`config.mk`:
```
export PLATFORM = asap7
export DESIGN_NAME = root_square_radix4
export DESIGN_NICKNAME = d
export VERILOG_FILES = /design/src/rtl/root_pkg.sv /design/src/rtl/root_square_step.sv /design/src/rtl/root_square_radix4.sv
export SDC_FILE = /design/constraint.sdc
export NUM_CORES = 1
export LEC_CHECK = 0
export ABC_AREA = 0
export BUFFER_PORTS_ARGS = -buffer_cell BUFx4_ASAP7_75t_R
export CAP_MARGIN = 20
export CORE_AREA = 1.2 1.2 28.1 28.3
export CORNER = WC
export CTS_CLUSTER_SIZE = 25
export DETAILED_ROUTE_END_ITERATION = 16
export DIE_AREA = 0 0 29.3 29.5
export GPL_TIMING_DRIVEN = 0
export SYNTH_ARGS = -nofsm -noshare
export SYNTH_HDL_FRONTEND = slang
export SYNTH_SLANG_ARGS = --single-unit
```
`constraint.sdc`:
```
# times in ps, capacitances in fF
create_clock -name clock -period 2100 [get_ports clock]
set_input_delay 315 -clock clock [delete_from_list [all_inputs] [get_ports clock]]
set_output_delay 315 -clock clock [all_outputs]
set_load 1 [all_outputs]
```
`src/rtl/root_pkg.sv`:
```
// Shared widths and helpers for the radix-4 squaring unit.
package root_pkg;

  localparam int unsigned OpW     = 32;
  localparam int unsigned AccW    = 66;
  localparam int unsigned NumIter = 16;
  localparam int unsigned CntW    = 5;

  // Upper half of the 64-bit square with all discarded low bits jammed into bit 0.
  function automatic logic [OpW-1:0] sticky_jam(input logic [2*OpW-1:0] p);
    return {p[2*OpW-1:OpW+1], p[OpW] | (|p[OpW-1:0])};
  endfunction

endpackage

```
`src/rtl/root_square_step.sv`:
```
// One radix-4 shift-add iteration: add digit*q to the upper accumulator, then shift right by 2.
module root_square_step
  import root_pkg::*;
(
  input  logic [AccW-1:0] acc_i,
  input  logic [OpW-1:0]  q_i,
  input  logic [OpW+1:0]  q3_i,
  input  logic [1:0]      digit_i,
  output logic [AccW-1:0] acc_o
);

  logic [OpW+1:0]  addend;
  logic [AccW-1:0] acc_sum;

  always_comb begin
    addend = '0;
    unique case (digit_i)
      2'd0: addend = '0;
      2'd1: addend = {2'b00, q_i};
      2'd2: addend = {1'b0, q_i, 1'b0};
      2'd3: addend = q3_i;
    endcase
    // Upper part stays below q before the add, so the 34-bit sum cannot overflow.
    acc_sum = {acc_i[AccW-1:OpW] + addend, acc_i[OpW-1:0]};
    acc_o   = acc_sum >> 2;
  end

endmodule

```
`src/rtl/root_square_radix4.sv`:
```
// Iterative radix-4 squarer d = q*q (upper half, sticky jam), 16 iterations per result.
// Optional inexact output enabled by defining ROOT_SQUARE_INEXACT_EN.
module root_square_radix4
  import root_pkg::*;
(
  input  logic            clock,
  input  logic            reset,
  input  logic [OpW-1:0]  q,
  input  logic            start,
  output logic [OpW-1:0]  d,
  output logic            busy,
  output logic            ready,
`ifdef ROOT_SQUARE_INEXACT_EN
  output logic            inexact,
`endif
  output logic [CntW-1:0] count
);

  logic [AccW-1:0] acc_q, acc_d, acc_step;
  logic [OpW-1:0]  opnd_q, opnd_d;
  logic [OpW-1:0]  mplr_q, mplr_d;
  logic [OpW+1:0]  q3_q, q3_d;
  logic [CntW-1:0] count_q, count_d;
  logic [OpW-1:0]  d_q, d_d;
  logic            busy_q, busy_d;
  logic            busy_dly_q, busy_dly_d;
`ifdef ROOT_SQUARE_INEXACT_EN
  logic            inexact_q, inexact_d;
`endif

  root_square_step u_step (
    .acc_i   (acc_q),
    .q_i     (opnd_q),
    .q3_i    (q3_q),
    .digit_i (mplr_q[1:0]),
    .acc_o   (acc_step)
  );

  always_comb begin
    acc_d      = acc_q;
    opnd_d     = opnd_q;
    mplr_d     = mplr_q;
    q3_d       = q3_q;
    count_d    = count_q;
    d_d        = d_q;
    busy_d     = busy_q;
    busy_dly_d = busy_q;
`ifdef ROOT_SQUARE_INEXACT_EN
    inexact_d  = inexact_q;
`endif
    if (start && !busy_q) begin
      opnd_d  = q;
      mplr_d  = q;
      q3_d    = {2'b00, q} + {1'b0, q, 1'b0};
      acc_d   = '0;
      count_d = '0;
      busy_d  = 1'b1;
    end else if (busy_q) begin
      acc_d   = acc_step;
      mplr_d  = mplr_q >> 2;
      count_d = count_q + CntW'(1);
      if (count_q == CntW'(NumIter - 1)) begin
        busy_d = 1'b0;
        d_d    = sticky_jam(acc_step[2*OpW-1:0]);
`ifdef ROOT_SQUARE_INEXACT_EN
        inexact_d = |acc_step[OpW-1:0];
`endif
      end
    end
  end

  always_ff @(posedge clock) begin
    if (reset) begin
      acc_q      <= '0;
      opnd_q     <= '0;
      mplr_q     <= '0;
      q3_q       <= '0;
      count_q    <= '0;
      d_q        <= '0;
      busy_q     <= 1'b0;
      busy_dly_q <= 1'b0;
`ifdef ROOT_SQUARE_INEXACT_EN
      inexact_q  <= 1'b0;
`endif
    end else begin
      acc_q      <= acc_d;
      opnd_q     <= opnd_d;
      mplr_q     <= mplr_d;
      q3_q       <= q3_d;
      count_q    <= count_d;
      d_q        <= d_d;
      busy_q     <= busy_d;
      busy_dly_q <= busy_dly_d;
`ifdef ROOT_SQUARE_INEXACT_EN
      inexact_q  <= inexact_d;
`endif
    end
  end

  assign d     = d_q;
  assign busy  = busy_q;
  assign ready = ~busy_q & busy_dly_q;
  assign count = count_q;
`ifdef ROOT_SQUARE_INEXACT_EN
  assign inexact = inexact_q;
`endif

endmodule

```
=== After elaboration in Yosys (flattened, before gate mapping) ===
Cells that the tools add are included.

* Output and inout bits: 39
* Word-level logic and storage cells: 32
* Flip-flop bits (word level): 201
* Input port bits: 35

* Reduce and logical (&&, ||, !) cells: 7
* $add $sub $neg: 3
* Equality and inequality tests: 4
* Bitwise operators: 4
* Mux-type cells: 6

{| class="wikitable"
|+ Operators by type and width
! kind !! count
|-
| $pmux W34 S4 || 1
|-
| $mux W32 || 2
|-
| $add A32 B33 Y34 || 1
|-
| $add A32 B34 Y34 || 1
|-
| $reduce_or A32 Y1 || 1
|-
| $add A5 B1 Y5 const B || 1
|-
| $eq A5 B4 Y1 const B || 1
|-
| $eq A2 B2 Y1 const B || 2
|-
| $mux W1 || 3
|-
| $reduce_and A3 Y1 || 1
|-
| $eq A2 B1 Y1 const B || 1
|-
| $logic_not A2 Y1 || 1
|-
| $not A1 Y1 || 2
|-
| $reduce_bool A2 Y1 || 1
|-
| $reduce_or A2 Y1 || 1
|-
| $and A1 B1 Y1 || 1
|-
| $logic_and A1 B1 Y1 || 1
|-
| $logic_not A1 Y1 || 1
|-
| $or A1 B1 Y1 || 1
|}

=== Depth between registers and ports, before layout ===
Gate-level depths: netlist of run 1.

* Depth in word-level cells: 5
* Mapped depth: 14
* Gate-level depth less buffers: 12

=== Hierarchy ===
A second synthesis of run 1 with hierarchy kept.

* Cells, all modules: 1,884
* Area, all modules: 220.304 um2

{| class="wikitable"
|+ By module, submodules not included
! module !! instances !! area an instance (um2) !! cells an instance !! sequential area each (um2)
|-
| root_square_radix4 || 1 || 170.163 || 1,411 || 58.903
|-
| root_square_step || 1 || 50.141 || 473 || 0.000
|}

=== Least setup slack after synthesis of run 1 ===
No wires, ideal clock.

* Kind: in2reg
* From: input q[8]
* To: register q3_q[29]
* Buffers on the path: 2
* Required time: 2,091.5 ps
* Setup time: 8.5 ps
* Data arrival time: 800.6 ps
* Setup slack: 1,290.9 ps
* Cell stages on the path: 11
* Cells stage by stage: BUFx2 AO22x1 AO221x1 OA211x2 OR3x1 OA21x2 OA33x2 NAND2x1 XNOR2x2 OA211x2 BUFx2

* Cells in the longest elaborated chain, start to end: 1

{| class="wikitable"
|+ RTL lines
! what !! RTL line !! RTL
|-
| start: declaration || root_square_radix4.sv:8 || <nowiki>input logic [OpW-1:0] q,</nowiki>
|-
| $add A32 B33 Y34 || root_square_radix4.sv:54 || <nowiki>q3_d = {2'b00, q} + {1'b0, q, 1'b0};</nowiki>
|-
| end signal: assignment || root_square_radix4.sv:89 || <nowiki>q3_q <= q3_d;</nowiki>
|-
| end: declaration || root_square_radix4.sv:22 || <nowiki>logic [OpW+1:0] q3_q, q3_d;</nowiki>
|}

No other way between the ends.
A chain may end at the register's enable or synchronous reset.

=== Worst setup path after layout of run 1 ===
* From: register busy_q (netlist: busy)
* To: output ready

* Cells in the longest elaborated chain, start to end: 2

{| class="wikitable"
|+ RTL lines
! what !! RTL line !! RTL
|-
| start: declaration || root_square_radix4.sv:25 || <nowiki>logic busy_q, busy_d;</nowiki>
|-
| start signal: assignment || root_square_radix4.sv:92 || <nowiki>busy_q <= busy_d;</nowiki>
|-
| $not A1 Y1 || root_square_radix4.sv:102 || <nowiki>assign ready = ~busy_q & busy_dly_q;</nowiki>
|-
| $and A1 B1 Y1 || root_square_radix4.sv:102 ||
|-
| end: declaration || root_square_radix4.sv:12 || <nowiki>output logic ready,</nowiki>
|}

No other way between the ends.

==> reports/summary.log, run 1 <==
qor: floorplanning.top_ports 74
qor: place.place_congestion 0.618
qor: timing.grt_setup_unrepaired false
qor: routing.wl_m2 2310 um
qor: routing.wl_m3 2710 um
qor: place.number_of_placed_instances_with_taps_included 2037
qor: setup_path.worstSetupEndpointType primary output
qor: pwr.clock_power_share 38.8%
qor: yosys.yosysSeqAreaShare 26.9%
qor: flow_run.drv.max_cap_violation_count 0
qor: grt.grt_first_pass_wirelength 8180 um
qor: routing.drtIter0Drc 461
qor: clock_network.cts_made_buffers 17
qor: pwr.leakagePower 2990 nW
qor: setup_path.worst_ep_required_time 1785 ps
qor: layout.layout.cells.most_common BUFx2_ASAP7_75t_R
qor: worst_hold_path.whs_endpoint q3_q[32]
qor: yosys.total_nets_after_synthesis 1758
qor: setup_path.cp-start-kind flop
qor: clock_network.tritoncts built
qor: floorplanning.floorplan.rows 99
qor: layout.number_of_antenna_diodes 0
qor: timing.worst_clock_skew 15.8 ps
qor: routing.drt-pass1-iter-count 4
qor: routing.ant_nets 0
qor: place.hpwl 4450 um
qor: pwr.power.ir.vdd_worst 0.593 mV
qor: yosys.netlist-cell-type-count 45
qor: clock_network.clock_sinks 198
qor: floorplanning.floorplan.initialDensity 29.9%
qor: place.placement.io_buffers 67
qor: pwr.power 0.000274 W
qor: worst_hold_path.hold_path_depth 1
qor: grt.grt_max_degree 19
qor: timing.final_hold_viol_count 0
qor: outcome.outcome completed
qor: routing.wl_m4 356 um
qor: setup_path.r2r-end acc_q[63]
qor: yosys.yosysWarningCount 1
qor: setup_path.timing.setup.critical_path_class flop to primary output
qor: floorplanning.die_area 864 sq um
qor: timing.setup_viol 0
qor: layout.final_nets 1844
qor: setup_path.critical_path.max_fanout 10
qor: setup_path.reg2reg_setup_slack 1276 ps
qor: clock_network.cts.hold.buffers_added 0
qor: pwr.power_per_cell_area 1150 nW/um^2
qor: clock_network.number_of_post_cts_setup_repair_buffers 0
qor: routing.total_routed_length 5520 um
qor: grt.first_global_vias 14400
qor: worst_hold_path.min-delay-path-class flop to flop
qor: pwr.power_report.internal_total 0.000195 W
qor: yosys.synth_area 214 sq um
qor: pwr.power.switching 0.0000767 W
qor: setup_path.cells_on_worst_reg2reg_path 14
qor: setup_path.critPathArrivalTime 567 ps
qor: routing.detail_route.vias_per_cell 7.75
qor: pwr.power_frac_seq 36.6%
qor: layout.final_cell_mix BUFx2_ASAP7_75t_R (213), DFFHQNx1_ASAP7_75t_R (198), OA211x2_ASAP7_75t_R (153), NAND2x1_ASAP7_75t_R (147), INVx1_ASAP7_75t_R (122)
qor: timing.achievable-frequency 1.13 GHz
qor: layout.layout.cell_area.non_filler 238 sq um
qor: clock_network.cts-resized-gates 0
qor: pwr.combPwrFrac 24.6%
qor: setup_path.r2r_start mplr_q[0]
qor: grt.grt_use_total 7.60%
qor: floorplanning.chipWidth 29.3 um
qor: timing.fin_setup_tns 0 ps
qor: routing.post_dr_wirelength_cell 2.67 um
qor: timing.maxSlewViolCount 0
qor: timing.min_period 882 ps
qor: clock_network.htree_levels 4
qor: timing.finalCritPeriodShare 42.0%
qor: clock_network.clkTransAtPathRegs 24 ps
qor: timing.worst_tran_pin_value 183 ps
qor: layout.final-instance-count-excl-fill 2069
qor: timing.worst_slew_slack_as_a_fraction_of_its_limit 42.9%
qor: yosys.ys_seq_elements 198
qor: place.dpl-instance-area 228 sq um
qor: routing.drc_errors 0
qor: floorplanning.die_height 29.5 um
qor: clock_network.clock_tree.buffer_depth 2
qor: clock_network.clkLatencyLatePin 127 ps
qor: clock_network.clk_root_buffer_cell BUFx8_ASAP7_75t_R
qor: layout.synthToLayoutAreaGrowth 11.0%
qor: floorplanning.design.core.area 717 sq um
qor: layout.post_route_cells_drive_above_1_share 47.9%
qor: timing.worst_hold_slack 76.9 ps
qor: pwr.sw_ratio 27.9%
qor: yosys.syn-instance-count 1722
qor: grt.globalRouteOverflowTotal 0
qor: routing.route.vias.total 16000
qor: yosys.synth_area_per_cell 0.124 sq um
qor: worst_hold_path.timing.hold.worst.start q3_q[32]
-- Yosys cell counts --
| library cell | instances | area, sq um |
|---|---|---|
| AND3x1_ASAP7_75t_R | 44 | 3.85 |
| OA22x2_ASAP7_75t_R | 11 | 1.60 |
| AOI22x1_ASAP7_75t_R | 7 | 1.02 |
| AO32x1_ASAP7_75t_R | 8 | 0.933 |
| AOI211x1_ASAP7_75t_R | 40 | 7.00 |
| AOI21x1_ASAP7_75t_R | 25 | 2.92 |
| OR2x2_ASAP7_75t_R | 53 | 4.64 |
| AND5x1_ASAP7_75t_R | 7 | 0.816 |
| AO33x2_ASAP7_75t_R | 1 | 0.146 |
| BUFx3_ASAP7_75t_R | 6 | 0.525 |
| AO221x1_ASAP7_75t_R | 10 | 1.46 |
| AO22x1_ASAP7_75t_R | 18 | 2.36 |
| OR5x1_ASAP7_75t_R | 7 | 0.816 |
| OA211x2_ASAP7_75t_R | 153 | 17.8 |
| INVx2_ASAP7_75t_R | 2 | 0.117 |
| AOI221x1_ASAP7_75t_R | 2 | 0.408 |
| DFFHQNx1_ASAP7_75t_R | 198 | 57.7 |
| AND4x1_ASAP7_75t_R | 23 | 2.35 |
| NAND2x1_ASAP7_75t_R | 147 | 12.9 |
| OAI22x1_ASAP7_75t_R | 17 | 2.48 |
| AO21x1_ASAP7_75t_R | 115 | 10.1 |
| MAJx2_ASAP7_75t_R | 16 | 2.10 |
| AO211x2_ASAP7_75t_R | 24 | 5.60 |
| INVx1_ASAP7_75t_R | 122 | 5.34 |
| XNOR2x2_ASAP7_75t_R | 76 | 12.2 |
| OAI21x1_ASAP7_75t_R | 22 | 2.57 |
| OR4x1_ASAP7_75t_R | 21 | 2.14 |
| XNOR2x1_ASAP7_75t_R | 1 | 0.175 |
| OA221x2_ASAP7_75t_R | 1 | 0.233 |
| XOR2x2_ASAP7_75t_R | 31 | 4.97 |
| NOR2x1_ASAP7_75t_R | 36 | 3.15 |
| OA21x2_ASAP7_75t_R | 72 | 7.35 |
| AND2x2_ASAP7_75t_R | 86 | 7.52 |
| BUFx4f_ASAP7_75t_R | 1 | 0.117 |
| OA31x2_ASAP7_75t_R | 19 | 4.16 |
| FAx1_ASAP7_75t_R | 1 | 0.204 |
| OR3x1_ASAP7_75t_R | 68 | 5.95 |
| OA33x2_ASAP7_75t_R | 1 | 0.146 |
| BUFx2_ASAP7_75t_R | 213 | 15.5 |
| BUFx6f_ASAP7_75t_R | 2 | 0.292 |
| AO31x2_ASAP7_75t_R | 3 | 0.700 |
| NOR3x1_ASAP7_75t_R | 1 | 0.160 |
| AO22x2_ASAP7_75t_R | 1 | 0.146 |
| AO222x2_ASAP7_75t_R | 1 | 0.175 |
| NAND3x1_ASAP7_75t_R | 9 | 1.44 |
-- worst max-delay path, stage by stage, from the launching register on --
cell,delay (ps)
DFFHQNx1_ASAP7_75t_R,73
BUFx2_ASAP7_75t_R,52
INVx1_ASAP7_75t_R,49
BUFx2_ASAP7_75t_R,76
BUFx2_ASAP7_75t_R,90
NOR2x1_ASAP7_75t_R,37
BUFx4_ASAP7_75t_R,47
-- power by group through the flow --
stage               combinational (W)  sequential (W)  clock, W
global placement            0.0000666        0.000103         0
floorplan                   0.0000568        0.000102         0
CTS                         0.0000672        0.000100  0.000107
finish                      0.0000674        0.000100  0.000107
detailed placement          0.0000671        0.000103         0
global route                0.0000703        0.000101  0.000110
-- final cells by class --
class / instances / area (sq um)
Buffer: 222 / 16.5
Clock buffer: 24 / 7.90
Clock inverter: 8 / 1.55
Fill cell: 3462 / 480
Inverter: 124 / 5.45
Multi-Input combinational cell: 1178 / 135
Sequential cell: 198 / 57.7
Tap cell: 248 / 7.23
Timing Repair Buffer: 67 / 6.84
-- registers in the layout, summed over array words and instances, names as in the netlist --
| name | flops |
|---|---|
| acc_q | 62 |
| q3_q | 33 |
| d | 32 |
| mplr_q | 32 |
| opnd_q | 32 |
| count | 5 |
| busy | 1 |
| busy_dly_q | 1 |
-- stage by stage --
stage	setup slack, ps	utilization (%)
2_1_floorplan	1291	-
3_3_place_gp	1218	31.8
3_5_place_dp	1218	31.8
4_1_cts	1215	33.1
5_1_grt	1182	33.1
6_report	1218	33.1
-- logic make-up (layout without fill, tap and decap cells) --
kind of cell / Yosys count / count (layout) / synth area share, %
buffers and inverters: 346 / 445 / 10.2
DFF: 198 / 198 / 26.9
xor gates and xnor gates: 108 / 108 / 8.09
AOI/OAI and AO/OA: 551 / 551 / 32.3
and+or+nand+nor: 502 / 502 / 21.3
adders and majority gates: 17 / 17 / 1.08
-- worst max-delay path by stage --
stage	start	end	slack, ps
finish	busy	ready	1218
global route	busy	ready	1182
CTS	busy	ready	1215
detailed placement	q[8]	q3_q[29]	1218
global placement	q[8]	q3_q[29]	1218
floorplan	q[8]	q3_q[29]	1291
-- per-layer routing --
metal | share of wire (%) | track usage, %
M2 | 42 | 17.9
M3 | 49 | 15.6
M4 | 6.5 | 1.50
M5 | 2.5 | 1.84
M6 | 0 | 0
M7 | 0 | 0
(Power assumes the default switching activity.)
==> inputs of run 2 (changes only) <==
--- a/config.mk
+++ b/config.mk
@@ -5,14 +5,14 @@
 export SDC_FILE = /design/constraint.sdc
 export NUM_CORES = 1
 export LEC_CHECK = 0
-export ABC_AREA = 0
+export ABC_AREA = 1
 export BUFFER_PORTS_ARGS = -buffer_cell BUFx4_ASAP7_75t_R
 export CAP_MARGIN = 20
-export CORE_AREA = 1.2 1.2 28.1 28.3
+export CORE_AREA = 1.2 1.2 27.4 27.6
 export CORNER = WC
 export CTS_CLUSTER_SIZE = 25
 export DETAILED_ROUTE_END_ITERATION = 16
-export DIE_AREA = 0 0 29.3 29.5
+export DIE_AREA = 0 0 28.6 28.8
 export GPL_TIMING_DRIVEN = 0
 export SYNTH_ARGS = -nofsm -noshare
 export SYNTH_HDL_FRONTEND = slang
==> constraint.sdc (replaced) <==
# times in ps, capacitances in fF
create_clock -name clock -period 880 [get_ports clock]
set_input_delay 132 -clock clock [delete_from_list [all_inputs] [get_ports clock]]
set_output_delay 132 -clock clock [all_outputs]
set_load 1 [all_outputs]
==> run 2 against run 1 <==
Effect of this change: non-clock buffer count decreased by 141; hold slack worse by 9.0 ps; sequential power rose by 130%; count of clock-buffer cells in the layout is 5 lower; clock power up 93%; utilization fell by 0.27 points; combinational power grew 72%; final cell count rose by 0.53%; cell area fell by 5.3%.
==> reports/summary.log, run 2 <==
qor: routing.wl_m3 2200 um [was 2710 um]
qor: layout.area_of_combinational_cells_with_multiple_inputs 124 sq um [was 135 sq um]
qor: timing.maxSlewViolCount 0 [unchanged]
qor: timing.worst_clock_skew 9.54 ps [was 15.8 ps]
qor: clock_network.cts-resized-gates 0 [unchanged]
qor: layout.synthToLayoutAreaGrowth 10.6% [was 11.0%]
qor: setup_path.worstPathCellList INVx1 > BUFx2 > BUFx2 > BUFx2 > NOR2x1 > BUFx4 [was BUFx2 > INVx1 > BUFx2 > BUFx2 > NOR2x1 > BUFx4]
qor: floorplanning.design.core.area 685 sq um [was 717 sq um]
qor: yosys.ys_seq_elements 198 [unchanged]
qor: yosys.primary_ff_master_synth DFFHQNx1_ASAP7_75t_R [unchanged]
qor: routing.wl_m4 275 um [was 356 um]
qor: setup_path.timing.setup.critical_path_class flop to primary output [unchanged]
qor: clock_network.cts_made_buffers 17 [unchanged]
qor: yosys.synth.most_common_cell INVx1_ASAP7_75t_R [was BUFx2_ASAP7_75t_R]
qor: setup_path.critical_path.max_fanout 10 [unchanged]
qor: layout.layout.cell_area.non_filler 225 sq um [was 238 sq um]
qor: setup_path.timing.critical_path.slowest_cell_delay 103 ps [was 90 ps]
qor: routing.route.vias.total 14100 [was 16000]
qor: timing.worst_slew_slack_as_a_fraction_of_its_limit 38.4% [was 42.9%]
qor: routing.wl_m2 2110 um [was 2310 um]
qor: outcome.outcome completed [unchanged]
qor: timing.fin_setup_tns 0 ps [unchanged]
qor: place.placement.io_buffers 66 [was 67]
qor: flow_run.drv.max_cap_violation_count 0 [unchanged]
qor: grt.grt_use_total 6.91% [was 7.60%]
qor: setup_path.path_depth 6 [unchanged]
qor: grt.grt_max_degree 19 [unchanged]
qor: yosys.synth_area_per_cell 0.117 sq um [was 0.124 sq um]
qor: timing.setup_viol 0 [unchanged]
qor: floorplanning.die_height 28.8 um [was 29.5 um]
qor: yosys.netlist.top_cell.by_area DFFHQNx1_ASAP7_75t_R [unchanged]
qor: routing.detail_route.vias_per_cell 6.80 [was 7.75]
qor: setup_path.path_common_cell BUFx2_ASAP7_75t_R [unchanged]
qor: worst_hold_path.timing.hold.worst.start q[4] [was q3_q[32]]
qor: layout.reg.largest.list acc_q: 62 flops, q3_q: 33 flops [unchanged]
qor: worst_hold_path.hold_path_depth 2 [was 1]
qor: timing.worst_tran_pin_value 197 ps [was 183 ps]
qor: layout.max_flop_register acc_q [unchanged]
qor: yosys.synth_area 204 sq um [was 214 sq um]
qor: floorplanning.floorplan.rows 97 [was 99]
qor: pwr.power.ir.vdd_worst 1.42 mV [was 0.593 mV]
qor: setup_path.worst-path-buf-inv 5 [unchanged]
qor: floorplanning.chipWidth 28.6 um [was 29.3 um]
qor: setup_path.cp-start-kind flop [unchanged]
qor: setup_path.r2r-end acc_q[63] [unchanged]
qor: clock_network.clkTransAtPathRegs 23 ps [was 24 ps]
qor: layout.layout.cells.most_common INVx1_ASAP7_75t_R [was BUFx2_ASAP7_75t_R]
qor: layout.final_nets 1860 [was 1844]
qor: yosys.synthSimpleGateAreaFrac 24.2% [was 21.3%]
qor: setup_path.worst_ep_required_time 748 ps [was 1785 ps]
qor: clock_network.clock_sinks 198 [unchanged]
qor: yosys.yosysSeqAreaShare 28.4% [was 26.9%]
qor: clock_network.cts.hold.buffers_added 0 [unchanged]
qor: yosys.total_nets_after_synthesis 1775 [was 1758]
qor: routing.ant_nets 0 [unchanged]
qor: timing.final.setup.worst_slack 183 ps [was 1218 ps]
qor: layout.post_route_cells_drive_above_1_share 26.1% [was 47.9%]
qor: place.hpwl 3980 um [was 4450 um]
qor: setup_path.reg2reg_setup_slack 201 ps [was 1276 ps]
qor: layout.final_cell_mix INVx1_ASAP7_75t_R (307), DFFHQNx1_ASAP7_75t_R (198), NOR2x1_ASAP7_75t_R (179), AOI21x1_ASAP7_75t_R (138), OAI21x1_ASAP7_75t_R (112) [was BUFx2_ASAP7_75t_R (213), DFFHQNx1_ASAP7_75t_R (198), OA211x2_ASAP7_75t_R (153), NAND2x1_ASAP7_75t_R (147), INVx1_ASAP7_75t_R (122)]
qor: yosys.post_synth_xor_area_fraction 7.46% [was 8.09%]
qor: layout.largest_register_ffs 62 [unchanged]
qor: yosys.netlist-cell-type-count 41 [was 45]
qor: layout.ff_latch_area 57.7 sq um [unchanged]
qor: worst_hold_path.min-delay-path-class input pin to flop [was flop to flop]
qor: routing.drt-pass1-iter-count 4 [unchanged]
qor: yosys.synth_compound_gate_area_share 29.0% [was 32.3%]
qor: grt.grt_first_pass_wirelength 7170 um [was 8180 um]
qor: yosys.synth.area.top_cells DFFHQNx1_ASAP7_75t_R (28%), AOI21x1_ASAP7_75t_R (7.9%), NOR2x1_ASAP7_75t_R (7.7%) [was DFFHQNx1_ASAP7_75t_R (27%), OA211x2_ASAP7_75t_R (8.3%), BUFx2_ASAP7_75t_R (7.2%)]
qor: yosys.syn-instance-count 1739 [was 1722]
qor: clock_network.htree_levels 4 [unchanged]
qor: clock_network.number_of_post_cts_setup_repair_buffers 0 [unchanged]
qor: place.detailedPlace.worstSlack 207 ps [was 1218 ps]
qor: place.dpl-instance-area 217 sq um [was 228 sq um]
qor: clock_network.clkLatencyLatePin 119 ps [was 127 ps]
qor: place.place_congestion 0.611 [was 0.618]
qor: floorplanning.die_area 824 sq um [was 864 sq um]
qor: floorplanning.top_ports 74 [unchanged]
qor: clock_network.tritoncts built [unchanged]
qor: timing.achievable-frequency 1.44 GHz
qor: layout.postLayoutCoreUtil 32.9% [was 33.1%]
qor: clock_network.clk_root_buffer_cell BUFx8_ASAP7_75t_R [unchanged]
qor: yosys.yosysWarningCount 1 [unchanged]
qor: setup_path.cells_on_worst_reg2reg_path 14 [unchanged]
qor: grt.globalRouteOverflowTotal 0 [unchanged]
qor: timing.worst_hold_slack 68.0 ps [was 76.9 ps]
qor: grt.first_global_vias 13000 [was 14400]
qor: floorplanning.floorplan.initialDensity 29.7% [was 29.9%]
qor: timing.grt_setup_unrepaired false [unchanged]
qor: layout.number_of_antenna_diodes 0 [unchanged]
qor: setup_path.cp_slowest_cell DFFHQNx1_ASAP7_75t_R [was BUFx2_ASAP7_75t_R]
qor: routing.drtIter0Drc 179 [was 461]
qor: yosys.main_combinational_cell_family_by_area_after_synthesis compound AO/OA/AOI/OAI gates [unchanged]
qor: timing.finalCritPeriodShare 79.2%
qor: setup_path.crit_family buffers and inverters [unchanged]
qor: routing.total_routed_length 4700 um [was 5520 um]
qor: pwr.power_per_cell_area 2460 nW/um^2 [was 1150 nW/um^2]
qor: setup_path.worstSetupEndpointType primary output [unchanged]
qor: timing.min_period 697 ps
qor: clock_network.clock_tree.buffer_depth 2 [unchanged]
qor: layout.nFillCells 3245 [was 3462]
qor: yosys.yosys-top-cells-count INVx1_ASAP7_75t_R (307), DFFHQNx1_ASAP7_75t_R (198), NOR2x1_ASAP7_75t_R (179) [was BUFx2_ASAP7_75t_R (213), DFFHQNx1_ASAP7_75t_R (198), OA211x2_ASAP7_75t_R (153)]
qor: pwr.leakagePower 2850 nW [was 2990 nW]
qor: yosys.ys_async_sr_fraction 0% [unchanged]
qor: setup_path.critPathArrivalTime 565 ps [was 567 ps]
qor: worst_hold_path.whs_endpoint opnd_q[4] [was q3_q[32]]
qor: timing.final_hold_viol_count 0 [unchanged]
qor: yosys.synth_adder_area_share 0.229% [was 1.08%]
qor: routing.post_dr_wirelength_cell 2.26 um [was 2.67 um]
qor: setup_path.r2r_start mplr_q[1] [was mplr_q[0]]
qor: yosys.post-synth-top-area-fraction 28.4% [was 26.9%]
qor: routing.drc_errors 0 [unchanged]
run 2: worst reg2reg max path, stage delays in order (launching register included):
cell and delay [ps]:
DFFHQNx1_ASAP7_75t_R 117, NOR2x2_ASAP7_75t_R 64, BUFx12f_ASAP7_75t_R 54, AOI22x1_ASAP7_75t_R 37
NAND2x1_ASAP7_75t_R 30, FAx1_ASAP7_75t_R 41, INVx1_ASAP7_75t_R 33, NAND3x1_ASAP7_75t_R 31
AOI21x1_ASAP7_75t_R 34, NAND2x2_ASAP7_75t_R 38, AOI21x1_ASAP7_75t_R 38, OAI21x1_ASAP7_75t_R 36
AOI21x1_ASAP7_75t_R 25, XOR2x2_ASAP7_75t_R 53, AOI21x1_ASAP7_75t_R 20
run 2: worst max-delay path by stage:
stage          startpoint         to  slack (ps)
6_report             busy      ready         183
5_1_grt              busy      ready         155
4_1_cts              busy      ready         177
3_5_place_dp    mplr_q[1]  acc_q[63]         207
3_3_place_gp    mplr_q[1]  acc_q[63]         211
2_1_floorplan   mplr_q[1]      d[16]         263
run 2: stage by stage:
| stage | power (W) | cells |
|---|---|---|
| floorplan | 0.000334 | 1739 |
| global placement | 0.000353 | 2048 |
| detailed placement | 0.000354 | 2048 |
| CTS | 0.000557 | 2080 |
| global route | 0.000570 | 2080 |
| finish | 0.000555 | 2080 |
run 2: report_power, final:
group	internal [W]	switching (W)	total, W
Combinational	0.0000488	0.0000646	0.000116
Clock	0.000114	0.0000932	0.000207
Sequential	0.000223	0.00000759	0.000231
Total	0.000386	0.000165	0.000555
run 2: layout make-up:
class / instances / area share (%)
Sequential cell: 198 / 25.7
Inverter: 323 / 6.43
Clock inverter: 13 / 0.952
Buffer: 82 / 3.25
Multi-Input combinational cell: 1136 / 55.1
Timing Repair Buffer: 66 / 2.99
Clock buffer: 19 / 2.48
Tap cell: 243 / 3.15
run 2: per-layer routing:
metal | global-route usage [%] | up-vias | share of wire (%)
M1 | - | 5744 | -
M2 | 17.4 | 7788 | 45
M3 | 13.4 | 548 | 47
M4 | 1.05 | 59 | 5.8
M5 | 1.78 | 0 | 2.5
M6 | 0 | 0 | 0
M7 | 0 | - | 0
run 2: kinds of logic (layout without fill, tap and decap cells):
logic type      Yosys count  count (layout)
compound gates          523             523
simple gates            516             516
buf+inv                 405             503
flops                   198             198
xor+xnor                 94              94
fa+ha+maj                 3               3
